===== src/rtl/multi_hold_monitor.sv =====
// ----------------------------------------------------------------------------
// multi_hold_monitor: per-channel valid-holds-until-done / data-clean monitor
// with timeout, sticky errors, error pulses and a saturating clean counter.
// Revision: 1.0
// ----------------------------------------------------------------------------
`default_nettype none

module multi_hold_monitor #(
  parameter int NCH     = 4,
  parameter int TIMEOUT = 16,
  parameter int CNT_W   = 8
) (
  input  logic             clk,
  input  logic             rst_n,
  input  logic [NCH-1:0]   i_valid,
  input  logic [NCH-1:0]   i_done,
  input  logic [NCH-1:0]   i_data_ok,
  input  logic             i_clear,
  output logic [NCH-1:0]   o_busy,
  output logic [NCH-1:0]   o_err_drop,
  output logic [NCH-1:0]   o_err_timeout,
  output logic [NCH-1:0]   o_err_data,
  output logic [NCH-1:0]   o_err_pulse,
  output logic             o_err_any,
  output logic [CNT_W-1:0] o_clean_count
);

  localparam logic [1:0]       c_IDLE     = 2'd0;
  localparam logic [1:0]       c_ACTIVE   = 2'd1;
  localparam logic [1:0]       c_WAIT_LOW = 2'd2;
  localparam int               c_TW       = 8;
  localparam logic [c_TW-1:0]  c_LAST     = c_TW'(TIMEOUT - 1);
  localparam int               c_SW       = CNT_W + 6;
  localparam logic [CNT_W-1:0] c_MAX      = {CNT_W{1'b1}};

  logic [NCH-1:0] w_new_drop;
  logic [NCH-1:0] w_new_to;
  logic [NCH-1:0] w_new_data;
  logic [NCH-1:0] w_clean_done;

  for (genvar g = 0; g < NCH; g++) begin : g_ch
    logic [1:0]      r_state, w_state_nxt;
    logic [c_TW-1:0] r_cnt, w_cnt_nxt;
    logic            r_dirty, w_dirty_nxt;
    logic [c_TW-1:0] w_cyc;
    logic            w_drop, w_to, w_data, w_clean;

    // r_cnt holds the cycle index of the previous edge; w_cyc is this edge's
    assign w_cyc = r_cnt + c_TW'(1);

    always_ff @(posedge clk or negedge rst_n) begin
      if (!rst_n) begin
        r_state <= c_IDLE;
        r_cnt   <= '0;
        r_dirty <= 1'b0;
      end else begin
        r_state <= w_state_nxt;
        r_cnt   <= w_cnt_nxt;
        r_dirty <= w_dirty_nxt;
      end
    end

    always_comb begin
      w_state_nxt = r_state;
      w_cnt_nxt   = r_cnt;
      w_dirty_nxt = r_dirty;
      case (r_state)
        c_IDLE: begin
          if (i_valid[g]) begin
            w_cnt_nxt   = '0;
            w_dirty_nxt = !i_data_ok[g];
            if (!i_done[g]) w_state_nxt = c_ACTIVE;
          end
        end
        c_ACTIVE: begin
          if (i_done[g]) begin
            w_state_nxt = c_IDLE;
          end else if (!i_valid[g]) begin
            w_state_nxt = c_IDLE;
          end else if (w_cyc == c_LAST) begin
            w_state_nxt = c_WAIT_LOW;
          end else begin
            w_cnt_nxt = w_cyc;
          end
          if ((i_done[g] || i_valid[g]) && !i_data_ok[g]) w_dirty_nxt = 1'b1;
        end
        c_WAIT_LOW: begin
          if (!i_valid[g]) w_state_nxt = c_IDLE;
        end
        default: w_state_nxt = c_IDLE;
      endcase
    end

    always_comb begin
      w_drop  = 1'b0;
      w_to    = 1'b0;
      w_data  = 1'b0;
      w_clean = 1'b0;
      case (r_state)
        c_IDLE: begin
          if (i_valid[g]) begin
            w_data  = !i_data_ok[g];
            w_clean = i_done[g] && i_data_ok[g];
          end
        end
        c_ACTIVE: begin
          if (i_done[g]) begin
            w_data  = !i_data_ok[g] && !r_dirty;
            w_clean = i_data_ok[g] && !r_dirty;
          end else if (!i_valid[g]) begin
            w_drop = 1'b1;
          end else begin
            w_data = !i_data_ok[g] && !r_dirty;
            w_to   = (w_cyc == c_LAST);
          end
        end
        default: ;
      endcase
    end

    assign w_new_drop[g]   = w_drop;
    assign w_new_to[g]     = w_to;
    assign w_new_data[g]   = w_data;
    assign w_clean_done[g] = w_clean;
    assign o_busy[g]       = (r_state == c_ACTIVE);
  end

  logic [NCH-1:0]   r_err_drop, r_err_to, r_err_data, r_pulse;
  logic             r_err_any;
  logic [CNT_W-1:0] r_count;
  logic [NCH-1:0]   w_drop_nxt, w_to_nxt, w_data_nxt;
  logic [c_SW-1:0]  w_pop, w_sum;
  logic [CNT_W-1:0] w_count_nxt;

  // set wins over clear on the same edge
  assign w_drop_nxt = (i_clear ? '0 : r_err_drop) | w_new_drop;
  assign w_to_nxt   = (i_clear ? '0 : r_err_to)   | w_new_to;
  assign w_data_nxt = (i_clear ? '0 : r_err_data) | w_new_data;

  always_comb begin
    w_pop = '0;
    for (int i = 0; i < NCH; i++) w_pop = w_pop + c_SW'(w_clean_done[i]);
    w_sum       = (i_clear ? '0 : c_SW'(r_count)) + w_pop;
    w_count_nxt = (w_sum > c_SW'(c_MAX)) ? c_MAX : w_sum[CNT_W-1:0];
  end

  always_ff @(posedge clk or negedge rst_n) begin
    if (!rst_n) begin
      r_err_drop <= '0;
      r_err_to   <= '0;
      r_err_data <= '0;
      r_pulse    <= '0;
      r_err_any  <= 1'b0;
      r_count    <= '0;
    end else begin
      r_err_drop <= w_drop_nxt;
      r_err_to   <= w_to_nxt;
      r_err_data <= w_data_nxt;
      r_pulse    <= w_new_drop | w_new_to | w_new_data;
      r_err_any  <= |{w_drop_nxt, w_to_nxt, w_data_nxt};
      r_count    <= w_count_nxt;
    end
  end

  assign o_err_drop    = r_err_drop;
  assign o_err_timeout = r_err_to;
  assign o_err_data    = r_err_data;
  assign o_err_pulse   = r_pulse;
  assign o_err_any     = r_err_any;
  assign o_clean_count = r_count;

endmodule

`default_nettype wire


===== config.mk =====
export PLATFORM = asap7
export DESIGN_NAME = multi_hold_monitor
export DESIGN_NICKNAME = d
export VERILOG_FILES = /design/src/rtl/multi_hold_monitor.sv
export SDC_FILE = /design/constraint.sdc
export NUM_CORES = 1
export LEC_CHECK = 0
export CAP_MARGIN = 25
export CORE_UTILIZATION = 63
export CORNER = TC
export CTS_CLUSTER_SIZE = 14
export DETAILED_ROUTE_END_ITERATION = 16
export DONT_BUFFER_PORTS = 1
export PLACE_DENSITY = 0.81
export SETUP_SLACK_MARGIN = 40.0
export SYNTH_ARGS = -nofsm -noshare
export SYNTH_HDL_FRONTEND = slang
export SYNTH_SLANG_ARGS = --single-unit

===== constraint.sdc =====
# times in ps, capacitances in fF
create_clock -name clk -period 690 [get_ports clk]
set_input_delay 207 -clock clk [delete_from_list [all_inputs] [get_ports clk]]
set_output_delay 207 -clock clk [all_outputs]
set_load 5 [all_outputs]

===== asap7_excerpts/config.mk =====
# Excerpt of asap7/config.mk
# A value set with ?= is a default, which the design's own settings replace.
export DONT_USE_CELLS          = *x1p*_ASAP7* *xp*_ASAP7*
export DONT_USE_CELLS          += SDF* ICG*
export IO_PLACER_H             ?= M4
export IO_PLACER_V             ?= M5
export PLACE_DENSITY ?= 0.60
export MIN_ROUTING_LAYER       ?= M2
export MIN_CLK_ROUTING_LAYER   ?= M4
export MAX_ROUTING_LAYER       ?= M7

===== asap7_excerpts/tech.lef =====
# Excerpt of asap7/lef/asap7_tech_1x_201209.lef
LAYER M2
  TYPE ROUTING ;
  DIRECTION HORIZONTAL ;
  WIDTH 0.018 ;
  PITCH 0.045 0.036 ;
END M2
LAYER M3
  TYPE ROUTING ;
  DIRECTION VERTICAL ;
  PITCH 0.036 ;
  WIDTH 0.018 ;
END M3
LAYER M4
  TYPE ROUTING ;
  DIRECTION HORIZONTAL ;
  PITCH 0.048 ;
  WIDTH 0.024 ;
END M4
LAYER M5
  TYPE ROUTING ;
  DIRECTION VERTICAL ;
  PITCH 0.048 ;
  WIDTH 0.024 ;
END M5
LAYER M6
  TYPE ROUTING ;
  DIRECTION HORIZONTAL ;
  PITCH 0.064 ;
  WIDTH 0.032 ;
END M6
LAYER M7
  TYPE ROUTING ;
  DIRECTION VERTICAL ;
  PITCH 0.064 ;
  WIDTH 0.032 ;
  TYPE ROUTING ;
  DIRECTION VERTICAL ;
END M7
# Excerpt of asap7/lef/asap7sc7p5t_28_R_1x_220121a.lef
SITE asap7sc7p5t
  CLASS CORE ;
  SIZE 0.054 BY 0.270 ;
END asap7sc7p5t

===== asap7_excerpts/setRC.tcl =====
# Excerpt of asap7/setRC.tcl
# Resistance in kohm and capacitance in fF, per um of wire. Final timing uses extracted values instead.
set_layer_rc -layer M2 -resistance 4.62311E-02 -capacitance 1.84542E-01
set_layer_rc -layer M3 -resistance 3.63251E-02 -capacitance 1.53955E-01
set_layer_rc -layer M4 -resistance 2.03083E-02 -capacitance 1.89434E-01
set_layer_rc -layer M5 -resistance 1.93005E-02 -capacitance 1.71593E-01
set_layer_rc -layer M6 -resistance 1.18619E-02 -capacitance 1.76146E-01
set_layer_rc -layer M7 -resistance 1.25311E-02 -capacitance 1.47030E-01
set_wire_rc -signal -resistance 3.23151E-02 -capacitance 1.73323E-01
set_wire_rc -clock -resistance 5.13971E-02 -capacitance 1.44549E-01

===== asap7_excerpts/cells.lib =====
/* Parts of the Liberty data used for synthesis and timing (excerpt, values as in the source). It
   holds, for a selection of cell families, the type with the most instances after synthesis. Some
   cells of the worst setup path after synthesis are included. Some of that path's arcs have their
   delay table, in full. Where several tables fit an arc's edges, the slowest sets its delay; tables
   that set no delay on this path are left out. The other tables are samples, cut to their first
   index points. All files have the units and conditions of the first. Other cells, attributes and
   tables are omitted. */
/* asap7/lib/NLDM/asap7sc7p5t_AO_RVT_TT_nldm_211120.lib.gz */
library (asap7sc7p5t_AO_RVT_TT_nldm_211120) {
  delay_model : table_lookup;
  capacitive_load_unit (1,ff);
  leakage_power_unit : "1pW";
  time_unit : "1ps";
  voltage_unit : "1V";
  nom_temperature : 25;
  nom_voltage : 0.7;
  operating_conditions (PVT_0P7V_25C) {
    process : 1;
    temperature : 25;
    voltage : 0.7;
  }
  power_lut_template (power_template_7x7_x1) {
    variable_1 : input_transition_time;
    variable_2 : total_output_net_capacitance;
  }
  cell (AO21x1_ASAP7_75t_R) {
    area : 0.08748;
    leakage_power () {
      value : 121.333;
    }
    pin (Y) {
      direction : output;
      function : "(A1 * A2) + (B)";
      internal_power () {
        related_pin : "B";
        when : "(!A1 * !A2)";
        rise_power (power_template_7x7_x1) {
          index_1 ("5, 10, 20");
          index_2 ("0.72, 1.44, 2.88");
          values ( \
            "0.101072, 0.105126, 0.108445", \
            "0.096912, 0.100737, 0.104178", \
            "0.092836, 0.0960597, 0.100402" \
          );
        }
      }
    }
    pin (A1) {
      direction : input;
      capacitance : 0.556025;
    }
    pin (A2) {
      direction : input;
      capacitance : 0.57002;
    }
    pin (B) {
      direction : input;
      capacitance : 0.570737;
    }
  }
}
/* asap7/lib/NLDM/asap7sc7p5t_INVBUF_RVT_TT_nldm_220122.lib.gz */
library (asap7sc7p5t_INVBUF_RVT_TT_nldm_211120) {
  cell (INVx1_ASAP7_75t_R) {
    area : 0.04374;
    leakage_power () {
      value : 51.1588;
    }
    pin (Y) {
      direction : output;
      function : "!A";
    }
    pin (A) {
      direction : input;
      capacitance : 0.619928;
    }
  }
}
/* asap7/lib/NLDM/asap7sc7p5t_OA_RVT_TT_nldm_211120.lib.gz */
library (asap7sc7p5t_OA_RVT_TT_nldm_211120) {
  lu_table_template (delay_template_7x7_x1) {
    variable_1 : input_net_transition;
    variable_2 : total_output_net_capacitance;
  }
  cell (OAI21x1_ASAP7_75t_R) {
    area : 0.11664;
    leakage_power () {
      value : 140.085;
    }
    pin (Y) {
      direction : output;
      function : "(!A1 * !A2) + (!B)";
      timing () {
        related_pin : "B";
        timing_sense : negative_unate;
        timing_type : combinational;
        when : "(!A1 * A2)";
        cell_rise (delay_template_7x7_x1) {
          index_1 ("5, 10, 20, 40, 80, 160, 320");
          index_2 ("0.72, 1.44, 2.88, 5.76, 11.52, 23.04, 46.08");
          values ( \
            "5.88369, 7.38164, 10.3578, 16.1743, 27.6714, 50.6539, 96.2304", \
            "7.60253, 9.22537, 12.1412, 17.976, 29.5605, 52.441, 97.9558", \
            "10.0604, 12.2765, 15.8883, 21.7398, 33.3176, 56.1454, 101.611", \
            "13.3827, 16.5399, 21.5145, 29.0774, 40.9278, 63.4128, 109.339", \
            "17.9001, 22.2885, 29.1687, 39.7426, 55.1024, 79.0053, 123.973", \
            "23.9921, 30.0369, 39.4875, 54.3169, 75.889, 107.361, 154.853", \
            "32.6278, 40.5544, 53.4187, 73.6242, 103.975, 147.918, 211.22" \
          );
        }
      }
    }
    pin (A1) {
      direction : input;
      capacitance : 1.1124;
    }
    pin (A2) {
      direction : input;
      capacitance : 0.952497;
    }
    pin (B) {
      direction : input;
      capacitance : 1.25069;
    }
  }
}
/* asap7/lib/NLDM/asap7sc7p5t_SEQ_RVT_TT_nldm_220123.lib */
library (asap7sc7p5t_SEQ_RVT_TT_nldm_220123) {
  power_lut_template (passive_power_template_7x1) {
    variable_1 : input_transition_time;
  }
  cell (DFFASRHQNx1_ASAP7_75t_R) {
    area : 0.37908;
    leakage_power () {
      value : 288.555;
    }
    pin (QN) {
      direction : output;
      function : "IQN";
    }
    pin (CLK) {
      direction : input;
      capacitance : 0.462899;
      internal_power () {
        when : "(!D * !RESETN * !SETN * !QN)";
        rise_power (passive_power_template_7x1) {
          index_1 ("5, 10");
          values ( \
            "0.267014, 0.264108" \
          );
        }
      }
    }
    pin (D) {
      direction : input;
      capacitance : 0.561679;
    }
    pin (RESETN) {
      direction : input;
      capacitance : 0.73979;
    }
    pin (SETN) {
      direction : input;
      capacitance : 1.07945;
    }
    ff (IQN,IQNN) {
      clear : "!SETN";
      clocked_on : "CLK";
      next_state : "!D";
      preset : "!RESETN";
    }
  }
}
/* asap7/lib/NLDM/asap7sc7p5t_SIMPLE_RVT_TT_nldm_211120.lib.gz */
library (asap7sc7p5t_SIMPLE_RVT_TT_nldm_211120) {
  lu_table_template (delay_template_7x7_x1) {
    variable_1 : input_net_transition;
    variable_2 : total_output_net_capacitance;
  }
  cell (AND2x2_ASAP7_75t_R) {
    area : 0.08748;
    pin (Y) {
      direction : output;
      function : "(A * B)";
      timing () {
        related_pin : "A";
        timing_sense : positive_unate;
        timing_type : combinational;
        cell_rise (delay_template_7x7_x1) {
          index_1 ("5, 10, 20, 40, 80, 160, 320");
          index_2 ("1.44, 2.88, 5.76, 11.52, 23.04, 46.08, 92.16");
          values ( \
            "19.6216, 23.2398, 29.5261, 41.2692, 64.2117, 109.877, 201.055", \
            "20.8447, 24.452, 30.7625, 42.4974, 65.4453, 111.108, 202.296", \
            "23.1758, 26.7769, 33.0713, 44.8158, 67.7661, 113.436, 204.627", \
            "27.0086, 30.6699, 37.0588, 48.8393, 71.7961, 117.465, 208.665", \
            "32.5151, 36.3332, 42.7729, 54.6231, 77.6868, 123.309, 214.527", \
            "39.8193, 43.8073, 50.371, 62.3047, 85.3801, 131.204, 222.435", \
            "48.5292, 52.9211, 59.8554, 71.9447, 95.0165, 140.764, 232.079" \
          );
        }
      }
    }
    pin (A) {
      direction : input;
      capacitance : 0.483326;
    }
    pin (B) {
      direction : input;
      capacitance : 0.526322;
    }
  }
  cell (FAx1_ASAP7_75t_R) {
    area : 0.20412;
    pin (CON) {
      direction : output;
      function : "(!A * !B) + (!A * !CI) + (!B * !CI)";
      timing () {
        related_pin : "CI";
        timing_sense : negative_unate;
        timing_type : combinational;
        when : "(!A * B)";
        cell_rise (delay_template_7x7_x1) {
          index_1 ("5, 10, 20, 40, 80, 160, 320");
          index_2 ("0.72, 1.44, 2.88, 5.76, 11.52, 23.04, 46.08");
          values ( \
            "18.5292, 24.3588, 35.7799, 58.4032, 103.493, 193.529, 373.62", \
            "20.0723, 25.8776, 37.3081, 60.1437, 105.255, 195.299, 375.353", \
            "23.0903, 28.9828, 40.3977, 63.193, 108.287, 198.24, 378.392", \
            "29.4827, 35.5839, 47.0042, 69.6555, 114.823, 204.723, 384.704", \
            "38.4409, 46.6601, 60.2238, 83.0802, 127.573, 217.715, 398.184", \
            "50.8361, 61.5532, 79.7082, 108.747, 155.583, 244.996, 424.536", \
            "67.4513, 81.5754, 105.874, 144.815, 205.82, 300.854, 479.231" \
          );
        }
      }
    }
    pin (SN) {
      direction : output;
      function : "(A * B * !CI) + (A * !B * CI) + (!A * B * CI) + (!A * !B * !CI)";
    }
    pin (A) {
      direction : input;
      capacitance : 1.82696;
    }
    pin (B) {
      direction : input;
      capacitance : 1.99671;
    }
    pin (CI) {
      direction : input;
      capacitance : 1.49446;
    }
  }
  cell (OR3x1_ASAP7_75t_R) {
    area : 0.08748;
    leakage_power () {
      value : 98.7865;
    }
    pin (Y) {
      direction : output;
      function : "(A) + (B) + (C)";
    }
    pin (A) {
      direction : input;
      capacitance : 0.591509;
    }
    pin (B) {
      direction : input;
      capacitance : 0.553062;
    }
    pin (C) {
      direction : input;
      capacitance : 0.553348;
    }
  }
}

## Use of the excerpt's cells after synthesis

Cells by type:

| cell type | count | area (um2) |
|---|---|---|
| INVx1 | 77 | 3.368 |
| DFFASRHQNx1 | 69 | 26.157 |
| AO21x1 | 48 | 4.199 |
| OAI21x1 | 24 | 2.799 |
| OR3x1 | 22 | 1.925 |
| AND2x2 | 18 | 1.575 |
| FAx1 | 3 | 0.612 |
| other types (26) | 160 | 16.242 |
| total | 421 | 56.877 |

## Worst setup path after synthesis, arc by arc

OpenSTA, ideal clock, no wires.

- Path type: in2reg
- Input arrival: 207.0 ps

Arc by arc:

| cell type | timing arc | edge in and out | input slew (ps) | fanout | output load (fF) | arc delay (ps) |
|---|---|---|---|---|---|---|
| AND2x2 | A to Y | rise to rise | 0.0 | 2 | 1.55 | 18.7 |
| AO21x1 | B to Y | rise to rise | 13.3 | 1 | 0.57 | 15.8 |
| AND4x1 | D to Y | rise to rise | 10.1 | 1 | 1.82 | 36.5 |
| FAx1 | A to SN | rise to fall | 24.8 | 1 | 2.00 | 67.6 |
| FAx1 | B to CON | fall to rise | 48.6 | 1 | 0.62 | 32.5 |
| INVx1 | A to Y | rise to fall | 40.0 | 2 | 2.45 | 22.6 |
| FAx1 | CI to CON | fall to rise | 25.3 | 3 | 1.76 | 33.3 |
| INVx1 | A to Y | rise to fall | 56.6 | 2 | 1.15 | 18.2 |
| OR3x1 | A to Y | fall to fall | 20.3 | 3 | 2.39 | 37.2 |
| OR4x1 | D to Y | fall to fall | 23.2 | 1 | 0.63 | 39.6 |
| BUFx3 | A to Y | fall to fall | 13.7 | 6 | 9.68 | 30.2 |
| OAI21x1 | B to Y | fall to rise | 26.0 | 1 | 0.56 | 10.5 |

- Arrival: 569.7 ps
- Data required time: 662.4 ps
- Path slack: 92.8 ps

==> summary.md <==
| Metric | Value |
|---|---|
| Status | `finished, final reports clean` |
| Power Density | `3480 mW/mm2` |
| Placed inst area | `61.3 um2` |
| Buf+Inv Stages, Crit Path | `2` |
| Static leakage | `40.8 nW` |
| Maximum vdd ir drop | `0.978 mV` |
| Post-synth ARST share | `100%` |
| Quantity of gates resized following cts | `0` |
| Total gr overflow | `0` |
| Die Y-Extent | `11.5 um` |
| Normalized max-slew margin | `68.6%` |
| Vias in the first global route | `3582` |
| Slowest library cell on the worst path | `OR4x1` |
| Seq pwr share | `42.7%` |
| Yosys cell types | `33` |
| Synth-to-Final Area Change | `10.5%` |
| Worst hold path depth | `1` |
| Hold Path Origin | `o_err_drop[3]` |
| RSZ-0062 raised after global routing | `false` |
| Hold Path Class | `flip-flop to flip-flop` |
| Post-Syn Area per Cell | `0.135 um2` |
| Top Metal Used | `M5` |
| Die width | `11.5 um` |
| Area of the die | `132 um2` |
| Share of cells above drive strength 1 | `17.9%` |
| Crit path max-delay family | `simple AND/OR/NAND/NOR gates` |
| Num CTS Buffers | `9` |
| Hpwl dp | `757 um` |
| Ordered cell list for the critical path | `AND2x2 -> AO21x1 -> AND4x1 -> FAx1 -> FAx1 -> INVx1 -> FAx1 -> INVx1 -> OR3x1 -> OR4x1 -> NAND2x2` |
| DR vias | `3968` |
| Worst Setup End Kind | `flip-flop` |
| Row cnt | `34` |
| Gpl congestion | `0.523` |
| Fin Clk Skew | `6.17 ps` |
| Filler cells | `498` |
| CTS tree | `done` |
| # nets final | `511` |
| Leading post-synthesis cells by cell area | `DFFASRHQNx1, AO21x1, INVx1` |
| Fin. max-slew vios | `0` |
| Seq cells post-synth | `69` |
| Largest net degree at the start of global routing | `70` |
| CP Data Required Time | `731 ps` |
| Most instantiated library cell after synthesis | `INVx1` |
| Dominant synthesized flop cell | `DFFASRHQNx1` |
| Crit-path max FO | `6` |
| WL M2 | `334 um` |
| M4 wire length | `116 um` |
| Residual DRC count | `0` |
| R2r setup slk | `146 ps` |
| Netlist Area Pre-Place | `56.9 um2` |
| First-pass GRT wire length | `1.64 mm` |
| Net Sw Frac | `36.4%` |
| Setup-failing EPs final | `0` |
| Most used cell, CP | `FAx1` |
| Slew of the pin with the lowest slew margin | `100 ps` |
| Core area | `86.8 um2` |
| Post-synthesis sequential area ratio | `46.0%` |
| Initial detailed-routing violation count | `118` |
| Critical Setup Path Class | `primary input to flip-flop` |
| DRT Wirelength | `996 um` |
| Area occupied by registers | `26.2 um2` |
| Worst skew pair latency | `63 ps` |
| Period utilisation layout | `84.6%` |
| Psw | `0.0797 mW` |
| Area occupied by multi-input gates | `26.4 um2` |
| Top post-synthesis cells by count | `INVx1, DFFASRHQNx1, AO21x1, OAI21x1, OR3x1` |
| Clock group share of total power | `34.6%` |
| Worst flop-to-flop path startpoint | `g_ch[1].r_state[0]` |
| Critical Path Source Type | `primary input` |
| Router iterations before antenna repair | `2` |
| FF-to-FF End | `o_clean_count[3]` |
| CTS Hold Bufs | `0` |
| Total Power | `0.219 mW` |
| Num ports | `44` |
| Post-DRT Antenna Nets | `0` |
| Arrival time at the worst endpoint | `625 ps` |
| Max_cap viols | `0` |
| Combinational power share | `22.7%` |
| # clock sinks | `69` |
| Post-synth top area cell | `DFFASRHQNx1` |
| CTS H-tree lvls | `3` |
| XOR/XNOR Fraction of Synth Area | `1.13%` |
| Ant diodes | `0` |
| Routed length per placed instance | `1.76 um` |
| Post-route cell area | `62.8 um2` |
| Vias per cell | `7.01` |
| Clk pin slew, worst setup/hold paths | `31 ps` |
| Int Pwr | `0.139 mW` |
| M3 WL post-DR | `517 um` |
| Reg2reg path depth | `11` |
| Final hold viol count | `0` |
| Adder-cell area share of the yosys netlist | `1.31%` |
| Maximum clock frequency | `1710 MHz` |
| Starting density of the core | `65.6%` |
| Mapped Cells | `421` |
| Total GRT Usage | `9.33%` |
| Synthesized-area fraction occupied by and/or/nand/nor cells | `22.4%` |
| Final Critical Period | `584 ps` |
| Setup bufs post-CTS | `0` |
| Compound-gate portion of the synthesized area | `21.5%` |
| Clock Path Buffers | `2` |
| Share of the synthesized area in the top cell type | `46.0%` |
| IO buf count | `0` |
| Worst path depth | `11` |
| Critical Path Max Stage Delay | `77 ps` |
| Setup TNS | `0 ps` |
| Hold endpoint | `o_err_drop[3]` |
| Synthesis Warnings | `1` |
| Clk Tree Root Cell | `BUFx2` |
| Largest family of logic cells by synthesized area | `simple AND/OR/NAND/NOR gates` |
==> metal layers <==
metal / up-vias / track usage [%]
M1: 1502 / -
M2: 2177 / 21.4
M3: 253 / 18.7
M4: 36 / 3.23
M5: 0 / 2.63
M6: 0 / 0
M7: - / 0
==> sequential cells by signal, summed over array words and instances (netlist names) <==
register       flops
g_ch.r_state       8
o_err_any          1
g_ch.r_dirty       4
o_err_drop         4
o_err_timeout      4
o_clean_count      8
o_err_data         4
g_ch.r_cnt        32
o_err_pulse        4
==> kinds of logic (layout without fill, tap and decap cells) <==
logic type / after synthesis / after routing
simple gates: 136 / 136
compound gates: 117 / 117
buf+inv: 90 / 99
flops: 69 / 69
fa+ha+maj: 4 / 4
xor+xnor: 4 / 4
other cells: 1 / 69
==> how the worst max path moves through the flow <==
stage                from               end  slack (ps)
2_1_floorplan  i_valid[0]  o_clean_count[4]          93
3_3_place_gp   i_valid[0]  o_clean_count[3]          52
3_5_place_dp   i_valid[0]  o_clean_count[3]          39
4_1_cts        i_valid[0]  o_clean_count[3]         109
5_1_grt        i_valid[0]  o_clean_count[3]          97
6_report       i_valid[0]  o_clean_count[3]         106
==> stage by stage <==
step,std cells,setup WS (ps),util [%],hold WS (ps)
after global routing,566,97.0,72.4,60.2
after floorplan,489,92.8,-,56.6
final,566,106,72.4,58.1
after CTS,566,109,72.4,57.7
after global placement,550,52.4,70.6,58.4
after detailed placement,550,38.7,70.6,59.2
==> power groups by stage <==
| stage | clock (mW) | sequential [mW] | combinational (mW) |
|---|---|---|---|
| floorplan | 0 | 0.0945 | 0.0467 |
| global placement | 0 | 0.0958 | 0.0489 |
| detailed placement | 0 | 0.0960 | 0.0493 |
| CTS | 0.0764 | 0.0933 | 0.0495 |
| global route | 0.0800 | 0.0940 | 0.0520 |
| finish | 0.0757 | 0.0935 | 0.0496 |
==> cell type report <==
class / instances / share of cell area, %
sequential: 69 / 41.6
tap: 68 / 3.16
inverter: 83 / 5.92
multi-input combinational: 261 / 42.0
tie: 69 / 4.80
clock buffer: 14 / 2.25
clock inverter: 2 / 0.232
==> cell usage in the layout, fill, tap and decap left out, drive strengths merged <==
master / count
AND2: 20
AO221: 2
OA21: 14
XNOR2: 3
DFFASRHQN: 69
OR3: 22
TIEHI: 69
NAND3: 1
OAI22: 1
AND5: 2
MAJ: 1
OR2: 14
AO22: 5
AND4: 11
OA211: 8
AOI21: 8
AO32: 7
BUF: 14
AND3: 19
OR4: 17
AO21: 48
OAI21: 24
INV: 85
OR5: 1
XOR2: 1
NAND2: 19
FA: 3
NOR2: 10
No activity file was read; power rests on OpenSTA's default activity.
